File: config.mk
export PLATFORM = asap7
export DESIGN_NAME = btn_debounce_pulse
export DESIGN_NICKNAME = d
export VERILOG_FILES = /design/src/rtl/debug_pkg.sv /design/src/rtl/sync_2ff.sv /design/src/rtl/btn_debounce_pulse.sv
export SDC_FILE = /design/constraint.sdc
export NUM_CORES = 1
export LEC_CHECK = 0
export BUFFER_PORTS_ARGS = -buffer_cell BUFx2_ASAP7_75t_R
export CELL_PAD_IN_SITES_DETAIL_PLACEMENT = 1
export CELL_PAD_IN_SITES_GLOBAL_PLACEMENT = 2
export CORE_ASPECT_RATIO = 1.75
export CORE_MARGIN = 1.5
export CORE_UTILIZATION = 42
export CORNER = TC
export CTS_CLUSTER_DIAMETER = 8
export CTS_CLUSTER_SIZE = 10
export DETAILED_ROUTE_END_ITERATION = 8
export PLACE_DENSITY = 0.87
export SYNTH_ARGS = -nofsm -noshare
export SYNTH_HDL_FRONTEND = slang
export SYNTH_SLANG_ARGS = --single-unit
File: constraint.sdc
# times in ps, capacitances in fF
create_clock -name clk -period 390 [get_ports clk]
set_input_delay 39 -clock clk [delete_from_list [all_inputs] [get_ports clk]]
set_output_delay 39 -clock clk [all_outputs]
set_load 1 [all_outputs]
File: src/rtl/debug_pkg.sv
// Shared types and 100 MHz default timing for the debug-state button path.
package debug_pkg;

   typedef enum logic [2:0] {
      StIdle       = 3'd0,
      StPressChk   = 3'd1,
      StPressed    = 3'd2,
      StRepeat     = 3'd3,
      StReleaseChk = 3'd4
   } btn_state_e;

   localparam int unsigned DefDebounceCycles = 1_000_000;  // 10 ms
   localparam int unsigned DefHoldCycles     = 50_000_000; // 500 ms
   localparam int unsigned DefRepeatCycles   = 20_000_000; // 200 ms
   localparam int unsigned DefCntW           = 26;

endpackage

File: src/rtl/sync_2ff.sv
// Two-flop synchroniser for a single asynchronous bit, reset to 0.
module sync_2ff (
   input  logic clk,
   input  logic rst,
   input  logic d,
   output logic q
);

   logic meta_q;

   always_ff @(posedge clk or posedge rst) begin
      if (rst) begin
         meta_q <= 1'b0;
         q      <= 1'b0;
      end else begin
         meta_q <= d;
         q      <= meta_q;
      end
   end

endmodule

File: src/rtl/btn_debounce_pulse.sv
// Push-button conditioner: synchronise, debounce, one pulse per press plus
// optional auto-repeat while held.
module btn_debounce_pulse
   import debug_pkg::*;
#(
   parameter int unsigned DEBOUNCE_CYCLES = DefDebounceCycles,
   parameter int unsigned HOLD_CYCLES     = DefHoldCycles,
   parameter int unsigned REPEAT_CYCLES   = DefRepeatCycles,
   parameter bit          REPEAT_EN       = 1'b1,
   parameter int unsigned CNT_W           = DefCntW
) (
   input  logic clk,
   input  logic rst,
   input  logic btn_raw,
   output logic btn_pulse,
   output logic btn_level,
   output logic btn_held
);

   localparam logic [CNT_W-1:0] DebTc  = CNT_W'(DEBOUNCE_CYCLES - 1);
   localparam logic [CNT_W-1:0] HoldTc = CNT_W'(HOLD_CYCLES - 1);
   localparam logic [CNT_W-1:0] RepTc  = CNT_W'(REPEAT_CYCLES - 1);
   localparam logic [CNT_W-1:0] One    = CNT_W'(1);

   logic             btn_sync;
   btn_state_e       state_q;
   logic [CNT_W-1:0] cnt_q;

   sync_2ff u_sync (
      .clk (clk),
      .rst (rst),
      .d   (btn_raw),
      .q   (btn_sync)
   );

   // Release is always tested first, so it beats a coincident terminal count.
   always_ff @(posedge clk or posedge rst) begin
      if (rst) begin
         state_q   <= StIdle;
         cnt_q     <= '0;
         btn_pulse <= 1'b0;
         btn_level <= 1'b0;
         btn_held  <= 1'b0;
      end else begin
         btn_pulse <= 1'b0;
         unique case (state_q)
            StIdle: begin
               if (btn_sync) begin
                  state_q <= StPressChk;
                  cnt_q   <= '0;
               end
            end
            StPressChk: begin
               if (!btn_sync) begin
                  state_q <= StIdle;
                  cnt_q   <= '0;
               end else if (cnt_q == DebTc) begin
                  state_q   <= StPressed;
                  cnt_q     <= '0;
                  btn_pulse <= 1'b1;
                  btn_level <= 1'b1;
               end else begin
                  cnt_q <= cnt_q + One;
               end
            end
            StPressed: begin
               if (!btn_sync) begin
                  state_q <= StReleaseChk;
                  cnt_q   <= '0;
               end else if (cnt_q != HoldTc) begin
                  cnt_q <= cnt_q + One;
               end else if (REPEAT_EN) begin
                  state_q   <= StRepeat;
                  cnt_q     <= '0;
                  btn_pulse <= 1'b1;
                  btn_held  <= 1'b1;
               end
               // Without auto-repeat the hold timer simply parks at its terminal value.
            end
            StRepeat: begin
               if (!btn_sync) begin
                  state_q  <= StReleaseChk;
                  cnt_q    <= '0;
                  btn_held <= 1'b0;
               end else if (cnt_q == RepTc) begin
                  cnt_q     <= '0;
                  btn_pulse <= 1'b1;
               end else begin
                  cnt_q <= cnt_q + One;
               end
            end
            StReleaseChk: begin
               if (btn_sync) begin
                  state_q <= StPressed;
                  cnt_q   <= '0;
               end else if (cnt_q == DebTc) begin
                  state_q   <= StIdle;
                  cnt_q     <= '0;
                  btn_level <= 1'b0;
               end else begin
                  cnt_q <= cnt_q + One;
               end
            end
            default: begin
               state_q   <= StIdle;
               cnt_q     <= '0;
               btn_level <= 1'b0;
               btn_held  <= 1'b0;
            end
         endcase
      end
   end

endmodule
File: asap7_excerpts/config.mk
# Some lines of asap7/config.mk
# The design's config.mk overrides what is set with ?=.
export DONT_USE_CELLS          = *x1p*_ASAP7* *xp*_ASAP7*
export DONT_USE_CELLS          += SDF* ICG*
export MIN_ROUTING_LAYER       ?= M2
export MIN_CLK_ROUTING_LAYER   ?= M4
export MAX_ROUTING_LAYER       ?= M7
File: asap7_excerpts/tech.lef
# Some lines of asap7/lef/asap7_tech_1x_201209.lef
LAYER M1
  TYPE ROUTING ;
  DIRECTION VERTICAL ;
  PITCH 0.036 ;
  WIDTH 0.018 ;
END M1
LAYER M2
  TYPE ROUTING ;
  DIRECTION HORIZONTAL ;
  WIDTH 0.018 ;
  PITCH 0.045 0.036 ;
END M2
LAYER M3
  TYPE ROUTING ;
  DIRECTION VERTICAL ;
  PITCH 0.036 ;
  WIDTH 0.018 ;
END M3
LAYER M4
  TYPE ROUTING ;
  DIRECTION HORIZONTAL ;
  PITCH 0.048 ;
  WIDTH 0.024 ;
END M4
LAYER M5
  TYPE ROUTING ;
  DIRECTION VERTICAL ;
  PITCH 0.048 ;
  WIDTH 0.024 ;
END M5
LAYER M6
  TYPE ROUTING ;
  DIRECTION HORIZONTAL ;
  PITCH 0.064 ;
  WIDTH 0.032 ;
END M6
LAYER M7
  TYPE ROUTING ;
  DIRECTION VERTICAL ;
  PITCH 0.064 ;
  WIDTH 0.032 ;
  TYPE ROUTING ;
  DIRECTION VERTICAL ;
END M7
# Some lines of asap7/lef/asap7sc7p5t_28_R_1x_220121a.lef
SITE asap7sc7p5t
  CLASS CORE ;
  SIZE 0.054 BY 0.270 ;
END asap7sc7p5t
File: asap7_excerpts/setRC.tcl
# Some lines of asap7/setRC.tcl
# kohm/um and fF/um, for estimates until the routed wires are extracted.
set_layer_rc -layer M2 -resistance 4.62311E-02 -capacitance 1.84542E-01
set_layer_rc -layer M3 -resistance 3.63251E-02 -capacitance 1.53955E-01
set_layer_rc -layer M4 -resistance 2.03083E-02 -capacitance 1.89434E-01
set_layer_rc -layer M5 -resistance 1.93005E-02 -capacitance 1.71593E-01
set_layer_rc -layer M6 -resistance 1.18619E-02 -capacitance 1.76146E-01
set_layer_rc -layer M7 -resistance 1.25311E-02 -capacitance 1.47030E-01
set_wire_rc -signal -resistance 3.23151E-02 -capacitance 1.73323E-01
set_wire_rc -clock -resistance 5.13971E-02 -capacitance 1.44549E-01
File: asap7_excerpts/cells.lib
/* Parts of the Liberty data used for synthesis and timing (excerpt, values as in the source). It
   holds, for a selection of cell families, the type with the most total area after synthesis (run
   1). Some cells of the worst setup path after synthesis (run 1) are included. Delay tables are
   given for some arcs of that path, cut to the rows and columns near its slews and loads. Where
   several tables fit an arc's edges, the slowest sets its delay; tables that set no delay on this
   path are left out. The other tables are samples, cut to their first index points. All files have
   the units and conditions of the first. Other cells, attributes and tables are omitted. */
/* asap7/lib/NLDM/asap7sc7p5t_AO_RVT_TT_nldm_211120.lib.gz */
library (asap7sc7p5t_AO_RVT_TT_nldm_211120) {
  delay_model : table_lookup;
  capacitive_load_unit (1,ff);
  leakage_power_unit : "1pW";
  time_unit : "1ps";
  voltage_unit : "1V";
  nom_temperature : 25;
  nom_voltage : 0.7;
  operating_conditions (PVT_0P7V_25C) {
    process : 1;
    temperature : 25;
    voltage : 0.7;
  }
  lu_table_template (delay_template_7x7_x1) {
    variable_1 : input_net_transition;
    variable_2 : total_output_net_capacitance;
  }
  cell (AOI22x1_ASAP7_75t_R) {
    area : 0.1458;
    leakage_power () {
      value : 176.342;
    }
    pin (Y) {
      direction : output;
      function : "(!A1 * !B1) + (!A1 * !B2) + (!A2 * !B1) + (!A2 * !B2)";
      max_capacitance : 46.08;
      timing () {
        related_pin : "A2";
        timing_sense : negative_unate;
        timing_type : combinational;
        when : "(A1 * !B1 * B2)";
        cell_rise (delay_template_7x7_x1) {
          index_1 ("20, 40");
          index_2 ("1.44, 2.88, 5.76");
          values ( \
            "18.8984, 24.661, 35.9569", \
            "24.5059, 31.2411, 42.7246" \
          );
        }
      }
    }
    pin (A1) {
      direction : input;
      capacitance : 1.07125;
    }
    pin (A2) {
      direction : input;
      capacitance : 1.20547;
    }
    pin (B1) {
      direction : input;
      capacitance : 0.977455;
    }
    pin (B2) {
      direction : input;
      capacitance : 1.12135;
    }
  }
}
/* asap7/lib/NLDM/asap7sc7p5t_INVBUF_RVT_TT_nldm_220122.lib.gz */
library (asap7sc7p5t_INVBUF_RVT_TT_nldm_211120) {
  lu_table_template (delay_template_7x7_x1) {
    variable_1 : input_net_transition;
    variable_2 : total_output_net_capacitance;
  }
  cell (BUFx12f_ASAP7_75t_R) {
    area : 0.26244;
    pin (Y) {
      direction : output;
      function : "A";
      max_capacitance : 368.64;
      timing () {
        related_pin : "A";
        timing_sense : positive_unate;
        timing_type : combinational;
        cell_rise (delay_template_7x7_x1) {
          index_1 ("10, 20, 40");
          index_2 ("5.76, 11.52");
          values ( \
            "16.961, 19.547", \
            "20.194, 22.7676", \
            "25.062, 27.7024" \
          );
        }
      }
    }
    pin (A) {
      direction : input;
      capacitance : 2.34288;
    }
  }
  cell (INVx1_ASAP7_75t_R) {
    area : 0.04374;
    leakage_power () {
      value : 51.1588;
    }
    pin (Y) {
      direction : output;
      function : "!A";
      max_capacitance : 46.08;
    }
    pin (A) {
      direction : input;
      capacitance : 0.619928;
    }
  }
}
/* asap7/lib/NLDM/asap7sc7p5t_SEQ_RVT_TT_nldm_220123.lib */
library (asap7sc7p5t_SEQ_RVT_TT_nldm_220123) {
  lu_table_template (delay_template_7x7) {
    variable_1 : input_net_transition;
    variable_2 : total_output_net_capacitance;
  }
  power_lut_template (passive_power_template_7x1) {
    variable_1 : input_transition_time;
  }
  cell (DFFASRHQNx1_ASAP7_75t_R) {
    area : 0.37908;
    leakage_power () {
      value : 288.555;
    }
    pin (QN) {
      direction : output;
      function : "IQN";
      max_capacitance : 46.08;
      timing () {
        related_pin : "CLK";
        timing_sense : non_unate;
        timing_type : rising_edge;
        cell_fall (delay_template_7x7) {
          index_1 ("5, 10");
          index_2 ("2.88, 5.76");
          values ( \
            "67.2161, 80.6453", \
            "68.9454, 82.3745" \
          );
        }
      }
    }
    pin (CLK) {
      direction : input;
      capacitance : 0.462899;
      internal_power () {
        when : "(!D * !RESETN * !SETN * !QN)";
        rise_power (passive_power_template_7x1) {
          index_1 ("5, 10");
          values ( \
            "0.267014, 0.264108" \
          );
        }
      }
    }
    pin (D) {
      direction : input;
      capacitance : 0.561679;
    }
    pin (RESETN) {
      direction : input;
      capacitance : 0.73979;
    }
    pin (SETN) {
      direction : input;
      capacitance : 1.07945;
    }
    ff (IQN,IQNN) {
      clear : "!SETN";
      clocked_on : "CLK";
      next_state : "!D";
      preset : "!RESETN";
    }
  }
}
/* asap7/lib/NLDM/asap7sc7p5t_SIMPLE_RVT_TT_nldm_211120.lib.gz */
library (asap7sc7p5t_SIMPLE_RVT_TT_nldm_211120) {
  lu_table_template (delay_template_7x7_x1) {
    variable_1 : input_net_transition;
    variable_2 : total_output_net_capacitance;
  }
  cell (NOR2x1_ASAP7_75t_R) {
    area : 0.08748;
    leakage_power () {
      value : 82.0628;
    }
    pin (Y) {
      direction : output;
      function : "(!A * !B)";
      max_capacitance : 46.08;
    }
    pin (A) {
      direction : input;
      capacitance : 1.00136;
    }
    pin (B) {
      direction : input;
      capacitance : 1.01718;
    }
  }
  cell (OR3x1_ASAP7_75t_R) {
    area : 0.08748;
    leakage_power () {
      value : 98.7865;
    }
    pin (Y) {
      direction : output;
      function : "(A) + (B) + (C)";
      max_capacitance : 46.08;
    }
    pin (A) {
      direction : input;
      capacitance : 0.591509;
    }
    pin (B) {
      direction : input;
      capacitance : 0.553062;
    }
    pin (C) {
      direction : input;
      capacitance : 0.553348;
    }
  }
  cell (OR3x2_ASAP7_75t_R) {
    area : 0.10206;
    pin (Y) {
      direction : output;
      function : "(A) + (B) + (C)";
      max_capacitance : 92.16;
      timing () {
        related_pin : "C";
        timing_sense : positive_unate;
        timing_type : combinational;
        cell_fall (delay_template_7x7_x1) {
          index_1 ("5, 10, 20");
          index_2 ("2.88, 5.76");
          values ( \
            "39.1877, 45.799", \
            "40.3225, 46.9183", \
            "42.3487, 48.9779" \
          );
        }
      }
    }
    pin (A) {
      direction : input;
      capacitance : 0.59146;
    }
    pin (B) {
      direction : input;
      capacitance : 0.551112;
    }
    pin (C) {
      direction : input;
      capacitance : 0.58047;
    }
  }
}
# Yosys cells after proc, flatten, opt, wreduce, memory -nomap -nowiden
# Cells that the tools add are included.
# classes
n_addsub,1
mul,0
n_div,0
n_lt_le_gt_ge,0
eq_ne,18
shift,0
mux,34
bitwise_logic,2
n_reduce_logical,6
# op_table
op,n
two-way mux 26 bit,8
case mux 26 bit (5 select lines),1
"adder 26 x 1 -> 26 bit, second input constant",1
"== test 26 x 20 -> 1 bit, second input constant",1
"== test 26 x 25 -> 1 bit, second input constant",1
"inequality test 26 bit, second input constant",1
two-way mux 3 bit,8
case mux 3 bit (5 select lines),1
two-way mux 1 bit,13
"inequality test 2 bit, second input constant",5
AND reduction 5 bit,2
case mux 1 bit (3 select lines),3
"== test 3 x 2 -> 1 bit, second input constant",2
"inequality test 2 x 1 -> 1 bit, second input constant",3
"inequality test 3 bit, second input constant",2
OR reduction 3 bit,2
AND reduction 4 bit,1
"== test 3 x 1 -> 1 bit, second input constant",1
"== test 3 bit, second input constant",1
zero test 3 bit,1
"inequality test 3 x 2 -> 1 bit, second input constant",1
inverter 1 bit,2
# totals
ff_bits,34
latch_bits,0
mem_bits_rw,0
romBits,0
inputBits,3
output_inout_bits,3
elab_cells,68
n_memories,0

# Logic depth before layout (Yosys ltp)
# Gate-level depths: netlist (run 1).
# depth
ltp_word,4
mapped_depth,10

# Cells and area by module
# From an unflattened synthesis (run 1), not the netlist that was laid out.
# hier_totals
hier_cells,243
hier_area_um2,31.143
# modules_own_cells
mod,instances,cells_each,area_per_inst_um2,seq_area_each_um2
btn_debounce_pulse,1,237,30.122,12.131
sync_2ff,1,6,1.021,0.758

# Least setup slack after synthesis (run 1)
# Ideal clock, no wire load.
# synth_path
kind,register to register
startpoint,register cnt_q[2]
endpoint,register cnt_q[1]
setup_time_ps,8.4
arrival_ps,349.4
t_required_ps,381.6
path_slack_ps,32.2
stages_incl_launch_ff,10
period_less_slack_ps,357.8
cell_sequence,DFFASRHQNx1 OR5x1 BUFx3 OR3x2 OR5x1 AOI22x1 BUFx6f BUFx12f AOI22x1 AO21x2
# synth_via
elab_chain_len,4
elab_cells_between_ends,11
cone_classes,3 x eq/ne; 8 x mux
# synth_rtl
item,line,rtl
"start, declared",btn_debounce_pulse.sv:27,logic [CNT_W-1:0] cnt_q;
"start signal, assigned",btn_debounce_pulse.sv:63,cnt_q <= cnt_q + One;
"start signal, assigned",btn_debounce_pulse.sv:71,cnt_q <= cnt_q + One;
"start signal, assigned",btn_debounce_pulse.sv:89,cnt_q <= cnt_q + One;
== test 26 x 20 -> 1 bit (tied with other cells),"btn_debounce_pulse.sv:57, btn_debounce_pulse.sv:96",
"two-way mux 26 bit, on equally long branches (2 in a row)",-,
case mux 26 bit (5 select lines) *,btn_debounce_pulse.sv:46,unique case (state_q)
# Every way passes the cells marked *; elsewhere a longest branch is shown, timed or not.
# A chain may end at the register's enable or synchronous reset.

# Final worst setup path (run 1)
# layout_path
startpoint,register cnt_q[1]
endpoint,register state_q[0]
# layout_via
elab_chain_len,3
elab_cells_between_ends,6
cone_classes,5 x eq/ne; 1 x reduce/logical
# layout_rtl
item,line,rtl
== test 26 x 20 -> 1 bit or inequality test 26 bit (tied branches),"btn_debounce_pulse.sv:57, btn_debounce_pulse.sv:96, btn_debounce_pulse.sv:70",
inequality test 3 bit (no line) or inequality test 3 x 2 -> 1 bit (tied branches),-,
AND reduction 5 bit (no line) *,-,
"end signal, assigned",btn_debounce_pulse.sv:55,state_q <= StIdle;
"end signal, assigned",btn_debounce_pulse.sv:58,state_q <= StPressed;
"end signal, assigned",btn_debounce_pulse.sv:97,state_q <= StIdle;
"end, declared",btn_debounce_pulse.sv:26,btn_state_e state_q;
# Marked as above.

# Use of the excerpt's cells after synthesis (run 1)
# synth_cells_by_type
lib_cell,n,total_area_um2
DFFASRHQNx1,34,12.889
AOI22x1,21,3.062
INVx1,34,1.487
OR3x1,17,1.487
NOR2x1,15,1.312
BUFx12f,1,0.262
OR3x2,1,0.102
types not in the excerpt (23),127,12.291
total,250,32.892

# Worst setup path after synthesis (run 1), arc by arc
# Ideal clock, no wire load.
# synth_launch
kind,register to register
launch_clock_arrival_ps,0.0
# synth_arcs
lib_cell,pins,edges,in_slew_ps,fanout,output_load_fF,arc_delay_ps,out_arrival_ps
DFFASRHQNx1,CLK->QN,rise->fall,0.0,5,4.32,72.2,72.2
OR5x1,A->Y,fall->fall,47.3,1,0.63,46.2,118.4
BUFx3,A->Y,fall->fall,15.7,8,4.88,25.3,143.6
OR3x2,C->Y,fall->fall,15.6,6,4.51,45.2,188.8
OR5x1,C->Y,fall->fall,25.4,2,2.22,55.7,244.5
AOI22x1,A2->Y,fall->rise,27.0,2,1.74,22.1,266.6
BUFx6f,A->Y,rise->rise,27.1,10,8.48,25.9,292.6
BUFx12f,A->Y,rise->rise,17.1,10,9.51,20.9,313.5
AOI22x1,A2->Y,rise->fall,12.5,1,0.57,9.8,323.3
AO21x2,B->Y,fall->fall,16.3,1,0.56,26.1,349.4
# synth_capture
arrival_ps,349.4
t_required_ps,381.6
path_slack_ps,32.2

==> results.toml, run 1 <==
[run_status]
run_status = "complete, no violations"

[power_and_ir_drop]
total_power_mw = 0.1890
clockPowerShare_pct = 43.7
seq_power_share_pct = 35.9
p_int_mw = 0.1222
peakVddDrop_v = 0.002077
p_per_area_mw_per_mm2 = 4985
combPwrFrac_pct = 20.3
p_leak_nw = 28.56
p_switching_mw = 0.06673
swShare_pct = 35.31

[detailed_routing]
routedWlPerCell_um = 1.952
ant_nets = 0
drt_iter0_markers = 32
wl_m3_um = 449
dr.pass1.iters = 2
drt-total-wl_um = 736
m4_length_um = 32
vias = 2487
wl_m2_um = 234
drcViolationCount = 0
vias_per_cell = 6.597

[setup_path]
cp-start-kind = "flip-flop"
end_kind = "flip-flop"
critPathSlowestCell = "DFFASRHQNx1"
critical_path_class = "flip-flop to flip-flop"
crit_chain = "OR5x1, OR3x2, BUFx3, OR3x1, AOI22x1, BUFx3, AND4x1, AO21x1"
r2r_setup_slack_ps = 24
path_buf_inv = 2
crit_top_cell = "BUFx3"
required_ps = 429
cp.arrival_ps = 405
cp_max_fo = 16
critPathTopFamily = "simple AND/OR/NAND/NOR gates"
cpPeakStageDelay_ps = 74

[die]
dieArea_um2 = 142.5
core_region_area_um2 = 75.32
die_w_um = 9.689
start_util_pct = 43.67
rows = 42
io_pins = 6
dieHeight_um = 14.71

[placement]
pre_cts_slack_ps = 28.75
io_buffer_count = 5
detailed_place.area_um2 = 36.77
place.gp.congestion = 0.5414
numPlacedInstances = 367
hpwl_um = 549.9

[clock_network]
cts_sinks = 34
cts_tree = "built"
max-clock-path-buffers = 2
clk_pin_slew_ps = 22
ctsHtreeMaxLevel = 2
clk_latency_ps = 56
numCtsBuffers = 5
cts-root-buf = "BUFx4"
cts_setup_buffers = 0

[logic_synthesis]
syn_area_um2 = 32.89
synth-compound-area-share_pct = 25.09
synth_seq_cells = 34
synthCells = 250
synth_flop_cell = "DFFASRHQNx1"
synth.distinct_cells = 30
yosys.area_share.adder_pct = 0
ys_seq_area_share_pct = 39.18
synth_comb_area_leader = "simple AND/OR/NAND/NOR gates"
synthArstFlopShare_pct = 100.0
synth-simple-area-share_pct = 25.27
syn_avg_cell_area_um2 = 0.1316
synth-xor-area-share_pct = 0.4876
yosysWarnings = 1

[finish]
fin_area_um2 = 37.91
drive_above_1_share_pct = 20.14
syn_to_final_growth_pct = 15.25
diodes = 0
fin_cells = 377
utilization_pct = 50.33
layout.nets = 295

[sta]
fin_crit_ps = 366.0
grt_setup_unrepaired = "no"
fin_tns_setup_ps = 0
whs_ps = 9.516
worstMarginPinSlew_ps = 137.8
setup_violations = 0
hold_violations = 0
slew_headroom_pct = 56.93
fmax_mhz = 2732
worst_slack_ps = 23.97
timing.final.crit_share_pct = 93.85
finalClockSkew_ps = 3.904
maxSlewViolCount = 0

[global_routing]
grt_max_degree = 25
grt_usage_pct = 6.777
gr-total-overflow = 0
grt_pass1_vias = 2407
grt_pass1_wl_um = 1197

[worst_hold_path]
hold_path.class = "primary input to async pin"

[job]
drv_cap = 0
[metal layers]
layer / GRT usage (%) / part of all wire, % / vias to the layer above
M7: 0 / 0 / -
M6: 0 / 0 / 0
M5: 2.327 / 2.9 / 0
M4: 1.306 / 4.3 / 19
M3: 16.32 / 61 / 81
M2: 12.35 / 32 / 1460
M1: - / - / 927
[cell families after synthesis]
| family | count (synthesis) |
|---|---|
| flip-flops | 34 |
| XOR/XNOR | 1 |
| AND/OR/NAND/NOR | 88 |
| AO/OA/AOI/OAI | 72 |
| buffers and inverters | 54 |
| other | 1 |
[final cells by class]
type / instances / area, um2
Clock buffer: 7 / 0.9185
Clock inverter: 1 / 0.07290
Fill cell: 560 / 37.41
Inverter: 34 / 1.487
Multi-Input combinational cell: 161 / 16.72
Sequential cell: 34 / 12.89
Tap cell: 84 / 2.449
Tie cell: 34 / 1.487
Timing Repair Buffer: 22 / 1.881
[power groups by stage]
stage	combinational (mW)	sequential, mW	clock, mW
floorplan	0.0312	0.0695	0
global placement	0.0378	0.0698	0
detailed placement	0.0380	0.0698	0
CTS	0.0384	0.0678	0.0839
global route	0.0409	0.0681	0.0871
finish	0.0384	0.0679	0.0826
[flip-flops by register name (all words and copies together) (netlist names)]
signal and cells:
btn_level 1, u_sync.meta_q 1, btn_held 1, u_sync.q 1, state_q 3, btn_pulse 1
cnt_q 26
[cell usage after synthesis (all sizes together), types with 8 or more instances]
library cell / count / share of area, %
NOR2: 15 / 4.0
AND2: 8 / 2.1
BUF: 20 / 5.3
AO21: 31 / 8.5
DFFASRHQN: 34 / 39
OR3: 18 / 4.8
INV: 34 / 4.5
OR2: 8 / 2.1
AOI22: 21 / 9.3
OR5: 8 / 2.8
OR4: 9 / 2.8
NAND2: 14 / 3.9
[cells in the final DEF (no fill, tap or decap), types with 5 or more instances in the layout]
cell type	count
TIEHIx1	34
OAI21x1	6
BUFx3	14
BUFx4	5
OR4x1	9
AND2x2	8
BUFx2	7
AOI22x1	21
NAND2x1	13
OR5x1	8
OR3x1	17
AO21x1	25
OR2x2	8
AO21x2	6
INVx1	34
NOR2x1	15
DFFASRHQNx1	34
AO32x1	6
[worst reg2reg max path, stage by stage (launching register included)]
cell,delay (ps)
DFFASRHQNx1,74
OR5x1,64
OR3x2,42
BUFx3,25
OR3x1,34
AOI22x1,20
BUFx3,39
AND4x1,36
AO21x1,16
[worst paths after layout]
path                          startpoint       endpoint  cells past startpoint
max in group asynchronous            rst      cnt_q[19]                      3
hold reg to reg            u_sync.meta_q       u_sync.q                      1
setup reg to reg                cnt_q[1]     state_q[0]                      8
hold / removal                       rst  u_sync.meta_q                      2
min in group clk                 btn_raw  u_sync.meta_q                      3
setup / recovery                cnt_q[1]     state_q[0]                      8
[timing repair]
action | CTS | global route
gates resized for setup | 0 | 0
hold buffers | 2 | 0
endpoints found under the hold margin | 1 | 0
endpoints found under the setup margin | 0 | 0
No activity file was read; power rests on OpenSTA's default activity.
==> run 2: changes to the inputs <==
--- a/config.mk
+++ b/config.mk
@@ -15,7 +15,7 @@
 export CTS_CLUSTER_DIAMETER = 8
 export CTS_CLUSTER_SIZE = 10
 export DETAILED_ROUTE_END_ITERATION = 8
-export PLACE_DENSITY = 0.87
+export PLACE_DENSITY = 0.88
 export SYNTH_ARGS = -nofsm -noshare
 export SYNTH_HDL_FRONTEND = slang
 export SYNTH_SLANG_ARGS = --single-unit
==> constraint.sdc (replaced) <==
# times in ps, capacitances in fF
create_clock -name clk -period 390 [get_ports clk]
set_input_delay 39 -clock clk [delete_from_list [all_inputs] [get_ports clk]]
set_output_delay 39 -clock clk [all_outputs]
set_load 0.5 [all_outputs]
==> run 2 against run 1 <==
First-iteration DRC count increased by 130%; cell count is 0.53% higher; global-route usage is 0.36 points lower; sequential power barely moved; sequential share of layout area decreased by 0.18 points; utilization rose by 0.27 points; flip-flop and latch count unchanged; clock power shrank 3.9%; non-clock buffer count is 2 higher; maximum frequency decreased by 0.62%; critical path type unchanged; largest cell class unchanged.
==> results.toml, run 2 (synthesis gave the netlist of run 1 again) <==
[finish]
largest_reg_flops = 26
syn_to_final_growth_pct = 15.87
layout.nets = 297
fin_area_um2 = 38.11
largestRegisters = "cnt_q (26), state_q (3)"
n_fill_cell = 531
mostFrequentLayoutCells = "34 x INVx1, 34 x DFFASRHQNx1, 34 x TIEHIx1, 25 x AO21x1, 21 x AOI22x1"
fin_cells = 379
drive_above_1_share_pct = 20.68
diodes = 0
largest_register = "cnt_q"

[die]
rows = 42
start_util_pct = 43.67
dieHeight_um = 14.71
io_pins = 6
dieArea_um2 = 142.5
die_w_um = 9.689
core_region_area_um2 = 75.32

[sta]
whs_ps = 14.27
fin_crit_ps = 368.3
timing.final.crit_share_pct = 94.43
setup_violations = 0
hold_violations = 0
maxSlewViolCount = 0
fmax_mhz = 2715
finalClockSkew_ps = 3.562
grt_setup_unrepaired = "no"
worstMarginPinSlew_ps = 110.4
fin_tns_setup_ps = 0
slew_headroom_pct = 65.50

[power_and_ir_drop]
peakVddDrop_v = 0.001755
swShare_pct = 34.42
p_leak_nw = 29.11
p_switching_mw = 0.06383
total_power_mw = 0.1855
clockPowerShare_pct = 42.8
seq_power_share_pct = 36.6
combPwrFrac_pct = 20.6
p_int_mw = 0.1216
p_per_area_mw_per_mm2 = 4866

[global_routing]
grt_pass1_wl_um = 1134
grt_pass1_vias = 2321
grt_max_degree = 35
gr-total-overflow = 0
top_usage_layer = "M3"
gr-usage-m2_pct = 11.83
use_m4_pct = 1.246
use_m3_pct = 15.65
grt_usage_pct = 6.418

[setup_path]
critPathSlowestCell = "DFFASRHQNx1"
cp_max_fo = 19
r2r_setup_slack_ps = 22
cp-startpoint = "cnt_q[1]"
cpPeakStageDelay_ps = 73
setup.worst_path.end = "state_q[0]"
path_depth = 8
crit_top_cell = "BUFx3"
critPathTopFamily = "simple AND/OR/NAND/NOR gates"
path_buf_inv = 2
crit_chain = "OR5x1, OR3x2, BUFx3, OR3x1, AOI22x1, BUFx3, AND4x1, AO21x1"
cp-start-kind = "flip-flop"
end_kind = "flip-flop"
critical_path_class = "flip-flop to flip-flop"
required_ps = 429
r2r_end = "state_q[0]"
cp.arrival_ps = 407
r2r_start = "cnt_q[1]"
reg2reg_depth = 8

[clock_network]
cts-root-buf = "BUFx4"
clk_pin_slew_ps = 21
max-clock-path-buffers = 2
cts_setup_buffers = 0
cts_tree = "built"
cts_resized = 0
clk_latency_ps = 55
numCtsBuffers = 5
hold_buffers = 2
cts_sinks = 34
ctsHtreeMaxLevel = 2

[placement]
place.gp.congestion = 0.5544
hpwl_um = 535.4
numPlacedInstances = 369
detailed_place.area_um2 = 37.00
io_buffer_count = 5

[job]
drv_cap = 0

[detailed_routing]
routedWlPerCell_um = 1.876
drt-total-wl_um = 711
dr.pass1.iters = 4
vias_per_cell = 6.359
drcViolationCount = 0
vias = 2410
ant_nets = 0
drt_iter0_markers = 74

[run_status]
run_status = "complete, no violations"

[worst_hold_path]
hold_path.class = "primary input to async pin"
==> run 2: cell count changes in the layout (fill, tap and decap cells not counted) <==
| cell | before | now |
|---|---|---|
| BUFx3 | 14 | 15 |
| BUFx2 | 7 | 8 |
| BUFx10 | 2 | 1 |
| INVx3 | 1 | 0 |
| BUFx8 | 0 | 1 |
| BUFx6f | 1 | 2 |
==> run 2: power groups by stage <==
stage / clock network (mW) / registers, mW / logic (mW)
4_1_cts: 0.0806 / 0.0678 / 0.0381
5_1_grt: 0.0837 / 0.0681 / 0.0404
2_1_floorplan: 0 / 0.0695 / 0.0312
3_3_place_gp: 0 / 0.0697 / 0.0376
3_5_place_dp: 0 / 0.0697 / 0.0377
6_report: 0.0794 / 0.0679 / 0.0382
==> run 2: layer usage <==
layer / part of all wire [%] / vias to the layer above / routed length, um
M4: 3.8 / 11 / 27
M3: 61 / 73 / 434
M1: - / 931 / -
M6: 0 / 0 / 0
M7: 0 / - / 0
M2: 33 / 1395 / 233
M5: 2.1 / 0 / 15
==> run 2: final cells by class <==
type,count,area (um2),share of cell area [%]
Tap cell,84,2.449,6.427
Tie cell,34,1.487,3.902
Inverter,34,1.487,3.902
Clock buffer,8,0.9623,2.525
Timing Repair Buffer,24,2.114,5.547
Sequential cell,34,12.89,33.82
Multi-Input combinational cell,161,16.72,43.88
==> run 2: metrics by stage <==
stage,worst slack (ps),utilization [%]
2_1_floorplan,32.20,-
3_3_place_gp,28.63,49.13
3_5_place_dp,24.39,49.13
4_1_cts,21.73,50.60
5_1_grt,12.40,50.60
6_report,21.71,50.60
==> run 2: worst min-delay path by stage <==
stage                       start  cells after the start             to  slack (ps)
final                         rst                      3      cnt_q[22]          14
after CTS                 btn_raw                      3  u_sync.meta_q          16
after floorplan           btn_raw                      0  u_sync.meta_q          29
after global routing          rst                      3      cnt_q[22]          15
after global placement    btn_raw                      1  u_sync.meta_q          44
after detailed placement  btn_raw                      1  u_sync.meta_q          45
==> run 2: worst register-to-register path, stage by stage, from the launching register on <==
cell and delay (ps):
DFFASRHQNx1 73, OR5x1 61, OR3x2 40, BUFx3 25
OR3x1 36, AOI22x1 21, BUFx3 42, AND4x1 37
AO21x1 18
==> run 3: changes to the inputs <==
--- a/config.mk
+++ b/config.mk
@@ -15,6 +15,7 @@
 export CTS_CLUSTER_DIAMETER = 8
 export CTS_CLUSTER_SIZE = 10
 export DETAILED_ROUTE_END_ITERATION = 8
+export HOLD_SLACK_MARGIN = 5.0
 export PLACE_DENSITY = 0.88
 export SYNTH_ARGS = -nofsm -noshare
 export SYNTH_HDL_FRONTEND = slang
==> constraint.sdc (replaced) <==
# times in ps, capacitances in fF
create_clock -name clk -period 400 [get_ports clk]
set_input_delay 40 -clock clk [delete_from_list [all_inputs] [get_ports clk]]
set_output_delay 40 -clock clk [all_outputs]
set_load 0.5 [all_outputs]
==> run 3 against run 2 <==
Register-to-register slack better by 16 ps; die area did not move; setup slack gained 16 ps; cell count decreased by 0.79%; critical path type unchanged; non-clock buffer count fell by 3; first-iteration DRC count is 22% lower; worst hold slack better by 4.5 ps.
==> results.toml, run 3 (synthesis gave the netlist of run 1 again) <==
[global_routing]
grt_pass1_vias = 2354
grt_usage_pct = 6.513
grt_max_degree = 21
grt_pass1_wl_um = 1129
gr-total-overflow = 0

[clock_network]
cts_setup_buffers = 0
cts_sinks = 34
numCtsBuffers = 5
cts_resized = 0
cts-root-buf = "BUFx4"
max-clock-path-buffers = 2
clk_pin_slew_ps = 22
hold_buffers = 2
ctsHtreeMaxLevel = 2
clk_latency_ps = 56
cts_tree = "built"

[worst_hold_path]
holdCritStartpoint = "btn_raw"
hold_path.class = "primary input to flip-flop"
min_to = "u_sync.meta_q"
whs_path_depth = 3

[finish]
largest_register = "cnt_q"
area.sequential_um2 = 12.89
utilization_pct = 50.17
multi_input_area_um2 = 16.72
largestRegisters = "cnt_q (26), state_q (3)"
diodes = 0
fin_cells = 376
n_fill_cell = 539
layout.nets = 294
largest_reg_flops = 26
mostFrequentLayoutCells = "34 x INVx1, 34 x DFFASRHQNx1, 34 x TIEHIx1, 25 x AO21x1, 21 x AOI22x1"
drive_above_1_share_pct = 19.86
syn_to_final_growth_pct = 14.90

[die]
dieHeight_um = 14.71
dieArea_um2 = 142.5
core_region_area_um2 = 75.32
rows = 42
die_w_um = 9.689
start_util_pct = 43.67
io_pins = 6

[power_and_ir_drop]
peakVddDrop_v = 0.001612
p_leak_nw = 28.21
total_power_mw = 0.1813
p_per_area_mw_per_mm2 = 4798

[setup_path]
required_ps = 447
r2r_setup_slack_ps = 38
cp-start-kind = "flip-flop"
cp_max_fo = 11
end_kind = "flip-flop"
r2r_start = "cnt_q[20]"
cp.arrival_ps = 409
r2r_end = "cnt_q[16]"
critical_path_class = "flip-flop to flip-flop"
reg2reg_depth = 7

[detailed_routing]
drt_iter0_markers = 58
routedWlPerCell_um = 1.912
drcViolationCount = 0
vias_per_cell = 6.503
drt-total-wl_um = 719
vias = 2445
wl_m2_um = 237
wl_m3_um = 423
ant_nets = 0
m4_length_um = 32
dr.pass1.iters = 3

[sta]
finalClockSkew_ps = 3.838
worst_slack_ps = 37.84
hold_violations = 0
worstMarginPinSlew_ps = 166.3
timing.final.crit_share_pct = 90.54
fin_tns_setup_ps = 0
fmax_mhz = 2761
slew_headroom_pct = 48.02
maxSlewViolCount = 0
setup_violations = 0
fin_crit_ps = 362.2
grt_setup_unrepaired = "no"

[run_status]
run_status = "complete, no violations"

[placement]
numPlacedInstances = 366
pre_cts_slack_ps = 43.29
hpwl_um = 545.8
place.gp.congestion = 0.5492
io_buffer_count = 5

[job]
drv_cap = 0
run 3: critical path, cell delays in order (launching register included):
cell and delay (ps):
DFFASRHQNx1 84, OR4x1 48, OR5x1 56, OR3x1 39, AOI22x1 42, BUFx3 42, AO21x1 28, AOI22x1 13
run 3: metal layers:
metal / share of wire, % / up-vias / track usage (%)
M6: 0 / 0 / 0
M2: 33 / 1410 / 11.66
M4: 4.5 / 18 / 1.395
M3: 59 / 92 / 15.42
M1: - / 925 / -
M7: 0 / - / 0
M5: 3.5 / 0 / 2.676
run 3: through the flow:
step	cell area, um2	hold WS (ps)
CTS	37.79	15.36
global route	37.79	16.36
global placement	36.68	45.46
finish	37.79	18.76
floorplan	34.34	29.62
detailed placement	36.68	45.62
run 3: cell type report:
class                   count  area share [%]
well taps                  84           6.481
multi-input cells         161           44.25
flip-flops and latches     34           34.10
repair buffers             21           4.745
tie cells                  34           3.935
clock buffers               8           2.546
inverters                  34           3.935
run 3: worst max path at each step:
| stage | startpoint | end | slack, ps | cells after the start |
|---|---|---|---|---|
| after floorplan | cnt_q[2] | cnt_q[1] | 42 | 9 |
| after global placement | cnt_q[3] | cnt_q[19] | 44 | 7 |
| after detailed placement | cnt_q[1] | cnt_q[15] | 43 | 7 |
| after CTS | cnt_q[20] | cnt_q[16] | 39 | 7 |
| after global routing | cnt_q[20] | cnt_q[16] | 28 | 7 |
| final | cnt_q[20] | cnt_q[16] | 38 | 7 |
run 3: report_power, final:
part	leakage, nW	total [mW]	internal (mW)	switching, mW
Combinational	22.1	0.0382	0.0131	0.0251
Clock	1.21	0.0770	0.0437	0.0333
Sequential	4.90	0.0661	0.0622	0.00393
Total	28.2	0.181	0.119	0.0623
